[src/rtl/rr_mux_n_pkg.sv]
// Shared constants and helpers for the arbitrated N:1 handshake mux.
// Latency: n/a (constants and constant functions only).
// Backpressure: n/a.
package rr_mux_n_pkg;

    localparam int ARB_FIXED = 0;
    localparam int ARB_RR    = 1;

    // Ceiling log2 with a floor of 1, so a select field is never zero bits wide.
    function automatic int clog2(input int n);
        int r;
        int v;
        r = 0;
        v = n - 1;
        while (v > 0) begin
            r = r + 1;
            v = v >> 1;
        end
        if (r == 0) begin
            r = 1;
        end
        return r;
    endfunction

endpackage

[src/rtl/rr_mux_n_arbiter.sv]
// Request arbiter: fixed priority (lowest index) or round-robin starting at ptr.
// Latency: purely combinational.
// Backpressure: none; grant is a pure function of req and ptr.
module rr_arbiter
    import rr_mux_n_pkg::*;
#(
    parameter int N        = 4,
    parameter int ARB_MODE = ARB_RR,
    parameter int SELW     = clog2(N)
) (
    input  logic [N-1:0]    req,
    input  logic [SELW-1:0] ptr,
    output logic [N-1:0]    grant,
    output logic [SELW-1:0] grant_idx
);

    // Scan N slots starting at the priority origin; the first requester wins.
    // The origin is 0 in fixed mode. Wrapping is by N, so indices >= N are never produced.
    always_comb begin
        int start;
        int idx;
        logic found;
        grant     = '0;
        grant_idx = '0;
        found     = 1'b0;
        idx       = 0;
        start     = (ARB_MODE == ARB_RR) ? int'(ptr) : 0;
        if (start >= N) begin
            start = start - N;
        end
        for (int i = 0; i < N; i++) begin
            idx = start + i;
            if (idx >= N) begin
                idx = idx - N;
            end
            if (!found && req[idx]) begin
                found      = 1'b1;
                grant[idx] = 1'b1;
                grant_idx  = SELW'(idx);
            end
        end
    end

endmodule

[src/rtl/rr_mux_n.sv]
// N-input W-bit arbitrated mux with valid/ready on every port and a registered output.
// Latency: a beat accepted in cycle t is presented with out_valid in cycle t+1.
// Backpressure: in_ready drops to zero while the output holds an unaccepted beat; the output drains and reloads in the same cycle.
module rr_mux_n
    import rr_mux_n_pkg::*;
#(
    parameter int N        = 4,
    parameter int W        = 8,
    parameter int ARB_MODE = ARB_RR,
    parameter int SELW     = clog2(N)
) (
    input  logic              clk,
    input  logic              rst_n,
    input  logic [N*W-1:0]    in_data,
    input  logic [N-1:0]      in_valid,
    output logic [N-1:0]      in_ready,
    output logic [W-1:0]      out_data,
    output logic              out_valid,
    input  logic              out_ready,
    output logic [SELW-1:0]   out_sel
);

    logic [W-1:0]    out_data_q,  out_data_d;
    logic [SELW-1:0] out_sel_q,   out_sel_d;
    logic            out_valid_q, out_valid_d;
    logic [SELW-1:0] ptr_q,       ptr_d;

    logic [N-1:0]    grant;
    logic [SELW-1:0] grant_idx;
    logic            can_load;
    logic            any_vld;
    logic            xfer;

    rr_arbiter #(
        .N        (N),
        .ARB_MODE (ARB_MODE),
        .SELW     (SELW)
    ) u_arb (
        .req       (in_valid),
        .ptr       (ptr_q),
        .grant     (grant),
        .grant_idx (grant_idx)
    );

    // Handshake: the output slot is free when empty or being drained this cycle.
    // in_ready is held at zero during reset so nothing is accepted mid-reset.
    always_comb begin
        can_load = !out_valid_q || out_ready;
        any_vld  = |in_valid;
        xfer     = can_load && any_vld;
        in_ready = (rst_n && xfer) ? grant : '0;
    end

    // Next-state for the output register and the round-robin pointer.
    always_comb begin
        out_data_d  = out_data_q;
        out_sel_d   = out_sel_q;
        out_valid_d = out_valid_q;
        ptr_d       = ptr_q;
        if (xfer) begin
            out_data_d  = in_data[int'(grant_idx)*W +: W];
            out_sel_d   = grant_idx;
            out_valid_d = 1'b1;
            if (ARB_MODE == ARB_RR) begin
                // Wrap by N rather than 2^SELW so non-power-of-two N stays in range.
                ptr_d = (grant_idx == SELW'(N - 1)) ? '0 : grant_idx + SELW'(1);
            end
        end else if (out_ready) begin
            out_valid_d = 1'b0;
        end
    end

    // State registers; reset discards any in-flight beat.
    always_ff @(posedge clk or negedge rst_n) begin
        if (!rst_n) begin
            out_data_q  <= '0;
            out_sel_q   <= '0;
            out_valid_q <= 1'b0;
            ptr_q       <= '0;
        end else begin
            out_data_q  <= out_data_d;
            out_sel_q   <= out_sel_d;
            out_valid_q <= out_valid_d;
            ptr_q       <= ptr_d;
        end
    end

    assign out_data  = out_data_q;
    assign out_sel   = out_sel_q;
    assign out_valid = out_valid_q;

endmodule
[config.mk]
export PLATFORM = asap7
export DESIGN_NAME = rr_mux_n
export DESIGN_NICKNAME = d
export VERILOG_FILES = /design/src/rtl/rr_mux_n_pkg.sv /design/src/rtl/rr_mux_n_arbiter.sv /design/src/rtl/rr_mux_n.sv
export SDC_FILE = /design/constraint.sdc
export NUM_CORES = 1
export LEC_CHECK = 0
export ABC_CLOCK_PERIOD_IN_PS = 605
export BUFFER_PORTS_ARGS = -buffer_cell BUFx4_ASAP7_75t_R
export CAP_MARGIN = 20
export CORE_UTILIZATION = 49
export CORNER = WC
export DETAILED_ROUTE_END_ITERATION = 6
export HOLD_SLACK_MARGIN = 12.0
export PLACE_DENSITY = 0.84
export SYNTH_ARGS = -nofsm -noshare
export SYNTH_HDL_FRONTEND = slang
export SYNTH_SLANG_ARGS = --single-unit
export TNS_END_PERCENT = 1
[constraint.sdc]
# times in ps, capacitances in fF
create_clock -name clk -period 605 [get_ports clk]
set_input_delay 151.25 -clock clk [delete_from_list [all_inputs] [get_ports clk]]
set_output_delay 151.25 -clock clk [all_outputs]
set_load 0.5 [all_outputs]
==> out/metrics.yaml, run 1 <==
status:
  outcome: "completed"
cts:
  ctsLongestPathBuffers: 2
  htree_levels: 1
  cts_resized: 0
  cts_buffers: 3
  clk_pin_slew_worst_paths_ps: 34
  cts-root-buf: "BUFx2"
  clock_latency_ps: 59
  cts_tree: "done"
  cts.sinks: 13
synth:
  ys_ff_latch: 13
  postSynth.asyncResetShare: 1.00
  ys_seq_area_frac: 0.306
  syn_area_um2: 16.1
  yosysWarnings: 1
  syn_area_per_cell_um2: 0.130
  syn_inst: 124
  yosysUniqueCellTypes: 21
  synthFlopType: "DFFASRHQNx1"
cells_and_area:
  n_antenna_cell: 0
  fillers: 158
  finalInstanceArea_um2: 23.3
  register_area_um2: 4.93
  drive_gt1_frac: 0.528
  nets: 233
  final_cell_mix: "BUFx4, INVx1, AO21x1, OA211x2"
  multi_input_area_um2: 9.51
  final_common_cell: "BUFx4"
  area_growth_pct: 44.6
  final_util: 0.761
hold_path:
  hp-class: "in -> async"
route:
  wl_um: 402
  ant_nets: 0
  drtIter0Drc: 57
  vias: 1521
  avgViaCountPerCell: 6.53
  drtPass1Iterations: 2
  drc: 0
  wire_per_inst_um: 1.73
place:
  port_buffers: 53
  place_ws_ps: 20.5
  place.gp.congestion: 0.518
  dp.final_hpwl_um: 326
  postPlaceCellArea_um2: 22.8
sta:
  tns_ps: 0
  rsz0062_at_grt: "false"
  worst_pin_slew_ps: 154
  hold_viol: 0
  finalMaxSlewViolations: 0
  skew_ps: 3.51
  relSlewSlack: 0.517
  setup_slack_ps: 18.4
  max_freq_ghz: 1.70
  fin_crit_ps: 587
  layout_worst_path_cycle_share: 0.970
  setup_viol: 0
floorplanning:
  die_w_um: 7.73
  dieArea_um2: 59.8
  io-pin-count: 54
  start_util: 0.526
  rows: 20
  die_h_um: 7.73
  core_area_um2: 30.6
setup_path:
  cp-start-kind: "input port"
  crit_buf_inv: 3
  critPathArrivalTime_ps: 435
  critPathKind: "in -> out"
  cp.required_ps: 454
  critical_path.cell_chain: "BUFx4 -> AND3x1 -> AO221x1 -> OR3x2 -> INVx1 -> AND4x1 -> BUFx4"
  crit_fanout: 8
  crit_family: "simple AND/OR/NAND/NOR gates"
  critPathMostFrequentCell: "BUFx4"
  endpoint_kind: "output port"
  critPathSlowestCell: "OR3x2"
  slowest_delay_ps: 65
global_routing:
  grt_pass1_wl_um: 638
  gr-usage-all-layers: 0.0827
  grt_pass1_vias: 1436
  grt_max_degree: 18
  grt_overflow_total: 0
power_and_ir_drop:
  power_density_nw_per_um2: 5630
  p_leak_uw: 0.252
  ir_drop_mv: 4.62
  power_uw: 131
job:
  drv_cap: 0
-- through the flow --
| stage | instances | hold slack (ps) |
|---|---|---|
| CTS | 230 | 95.1 |
| finish | 233 | 93.9 |
| global route | 233 | 92.5 |
| detailed placement | 226 | 102 |
| global placement | 226 | 102 |
| floorplan | 136 | 101 |
-- registers in the layout (all words and copies together), names as in the netlist --
register	flops
ptr_q	2
out_valid	1
out_data	8
out_sel	2
-- final cells by class --
cell class / count / area share
tap: 40 / 0.0501
inverter: 19 / 0.0357
timing repair buffer: 61 / 0.258
multi-input combinational: 83 / 0.408
sequential: 13 / 0.212
clock buffer: 4 / 0.0125
tie: 13 / 0.0244
-- logic make-up (layout without fill, tap and decap cells) --
family | count (synthesis) | in the layout | share of synthesized area
AO/OA/AOI/OAI | 65 | 65 | 0.482
buffers and inverters | 27 | 84 | 0.101
other | 1 | 13 | 0.00271
flip-flops | 13 | 13 | 0.306
AND/OR/NAND/NOR | 17 | 17 | 0.0977
XOR/XNOR | 1 | 1 | 0.00995
-- routing by layer --
layer / vias to the layer above / routed length, um / track usage
M6: 0 / 0 / 0
M4: 31 / 42 / 0.0238
M2: 794 / 141 / 0.183
M1: 592 / - / -
M5: 0 / 34 / 0.0515
M3: 104 / 183 / 0.151
M7: - / 0 / 0
-- worst paths after layout --
check	start	cells after the start	slack (ps)	end
setup / recovery	in_valid[0]	7	18	in_ready[3]
hold / removal	rst_n	1	94	out_data[0]
setup reg to reg	ptr_q[1]	7	161	out_data[6]
hold reg to reg	out_sel[1]	2	101	out_sel[1]
max in group asynchronous	rst_n	1	485	out_valid
min in group clk	out_sel[1]	2	101	out_sel[1]
-- Yosys cell counts (4+ instances only) --
cell type | instances | area [um^2]
OA21x2 | 8 | 0.816
DFFASRHQNx1 | 13 | 4.93
AND2x2 | 4 | 0.350
INVx1 | 19 | 0.831
AO221x1 | 10 | 1.46
OA31x2 | 5 | 1.09
BUFx2 | 5 | 0.365
AO21x1 | 18 | 1.57
OA211x2 | 18 | 2.10
AND4x1 | 4 | 0.408
-- power by group --
| part | internal (uW) | switching [uW] | leakage (uW) |
|---|---|---|---|
| Clock | 5.21 | 5.81 | 0.00377 |
| Combinational | 49.3 | 34.0 | 0.217 |
| Sequential | 32.5 | 4.27 | 0.0315 |
| Total | 87.0 | 44.0 | 0.252 |
-- repair_timing --
action,CTS,global route
setup buffers,0,3
endpoints found under the setup margin,0,2
hold buffers,0,0
Power figures use the tool's default switching activity.
==> run 2, diff against run 1 <==
--- a/config.mk
+++ b/config.mk
@@ -13,6 +13,7 @@
 export DETAILED_ROUTE_END_ITERATION = 6
 export HOLD_SLACK_MARGIN = 12.0
 export PLACE_DENSITY = 0.84
+export SETUP_SLACK_MARGIN = 20.0
 export SYNTH_ARGS = -nofsm -noshare
 export SYNTH_HDL_FRONTEND = slang
 export SYNTH_SLANG_ARGS = --single-unit
==> out/metrics.yaml, run 2 (synthesis gave the netlist of run 1 again) <==
cells_and_area:
  nets: 233
  n_antenna_cell: 0
  largest_register_ffs: 8
  drive_gt1_frac: 0.534
  final_cell_mix: "BUFx4, INVx1, AO21x1, OA211x2"
  final_common_cell: "BUFx4"
  finalInstanceArea_um2: 23.3
  final_cells: 233
  area_growth_pct: 44.8
sta:
  rsz0062_at_grt: "true"
  hold_ws_ps: 93.3
  finalMaxSlewViolations: 0
  max_freq_ghz: 1.72
  relSlewSlack: 0.525
  setup_viol: 0
  fin_crit_ps: 581
  skew_ps: 3.36
  tns_ps: 0
  worst_pin_slew_ps: 152
  hold_viol: 0
  layout_worst_path_cycle_share: 0.961
route:
  wire_per_inst_um: 1.71
  ant_nets: 0
  vias: 1503
  avgViaCountPerCell: 6.45
  drtPass1Iterations: 4
  drc: 0
  wl_um: 399
  drtIter0Drc: 46
cts:
  cts.sinks: 13
  clk_pin_slew_worst_paths_ps: 34
  cts-root-buf: "BUFx2"
  ctsLongestPathBuffers: 2
  htree_levels: 1
  clock_latency_ps: 59
  cts_buffers: 3
  cts_tree: "done"
setup_path:
  critical_path.cell_chain: "BUFx4 -> AND3x1 -> AO221x1 -> OR3x2 -> NOR2x1 -> AND3x1 -> BUFx4"
  startpoint: "in_valid[0]"
  crit_family: "simple AND/OR/NAND/NOR gates"
  critPathArrivalTime_ps: 430
  endpoint_kind: "output port"
  reg2reg_from: "ptr_q[1]"
  cp.required_ps: 454
  crit_fanout: 8
  cp-start-kind: "input port"
  r2r_cells: 7
  crit_buf_inv: 2
  r2r_end: "out_data[1]"
  critPathKind: "in -> out"
  critPathSlowestCell: "OR3x2"
  reg2reg_slack_ps: 164
  slowest_delay_ps: 66
job:
  drv_cap: 0
floorplanning:
  die_w_um: 7.73
  die_h_um: 7.73
  io-pin-count: 54
  rows: 20
  dieArea_um2: 59.8
  start_util: 0.526
  core_area_um2: 30.6
global_routing:
  grt_overflow_total: 0
  grt_pass1_vias: 1450
  gr-usage-all-layers: 0.0841
  grt_pass1_wl_um: 647
  grt_max_degree: 18
place:
  dp_cells: 226
  dp.final_hpwl_um: 326
  port_buffers: 53
  postPlaceCellArea_um2: 22.8
  place.gp.congestion: 0.518
power_and_ir_drop:
  p_leak_uw: 0.253
  ir_drop_mv: 4.48
  power_uw: 131
  power_density_nw_per_um2: 5630
hold_path:
  hp-class: "in -> async"
status:
  outcome: "completed"
[run 2: cell count changes in the layout (fill, tap and decap cells not counted)]
cell / change
BUFx4: -1
BUFx4f: +1
INVx2: +1
INVx1: -1
[run 2: cell type report]
class                      count  area, um^2
multi-input combinational     83        9.51
timing repair buffer          61        6.02
tap                           40        1.17
sequential                    13        4.93
clock buffer                   4       0.292
fill                         161        7.29
inverter                      19       0.846
tie                           13       0.569
[run 2: worst max-delay path by stage]
| stage | slack, ps | endpoint | cells after the start |
|---|---|---|---|
| final | 24 | in_ready[2] | 7 |
| after CTS | 21 | in_ready[3] | 7 |
| after global routing | 18 | in_ready[2] | 7 |
| after floorplan | 36 | in_ready[3] | 7 |
| after detailed placement | 21 | in_ready[3] | 7 |
| after global placement | 25 | in_ready[3] | 7 |
[run 2: worst reg2reg max path, stage delays in order, from the launching register on]
cell and delay, ps:
DFFASRHQNx1 118, BUFx3 46, INVx1 17, AND4x1 50, OR3x2 39, BUFx2 60
AO21x1 46, AO221x1 38
[run 2: power breakdown]
part | leakage [uW] | internal (uW) | switching, uW
Combinational | 0.218 | 49.4 | 34.5
Clock | 0.00377 | 5.21 | 5.80
Sequential | 0.0315 | 32.5 | 3.80
[run 2: layer usage]
layer  vias up  wire, um  global-route usage
M7           -         0                   0
M6           0         0                   0
M5           0        34              0.0515
M4          31        51              0.0238
M3         116       182               0.155
M2         764       131               0.185
M1         592         -                   -
[run 2: what timing repair did]
item	4_1_cts	5_1_grt
setup endpoints to repair	2	2
pin swaps	0	1
setup buffers	3	0
resized for setup	0	2
hold buffers	0	0
[run 2: stage by stage]
step                      utilization  worst slack (ps)
after CTS                       0.761              20.5
after detailed placement        0.744              20.5
after global placement          0.744              24.8
final                           0.762              23.6
after global routing            0.762              18.2
after floorplan                     -              36.3
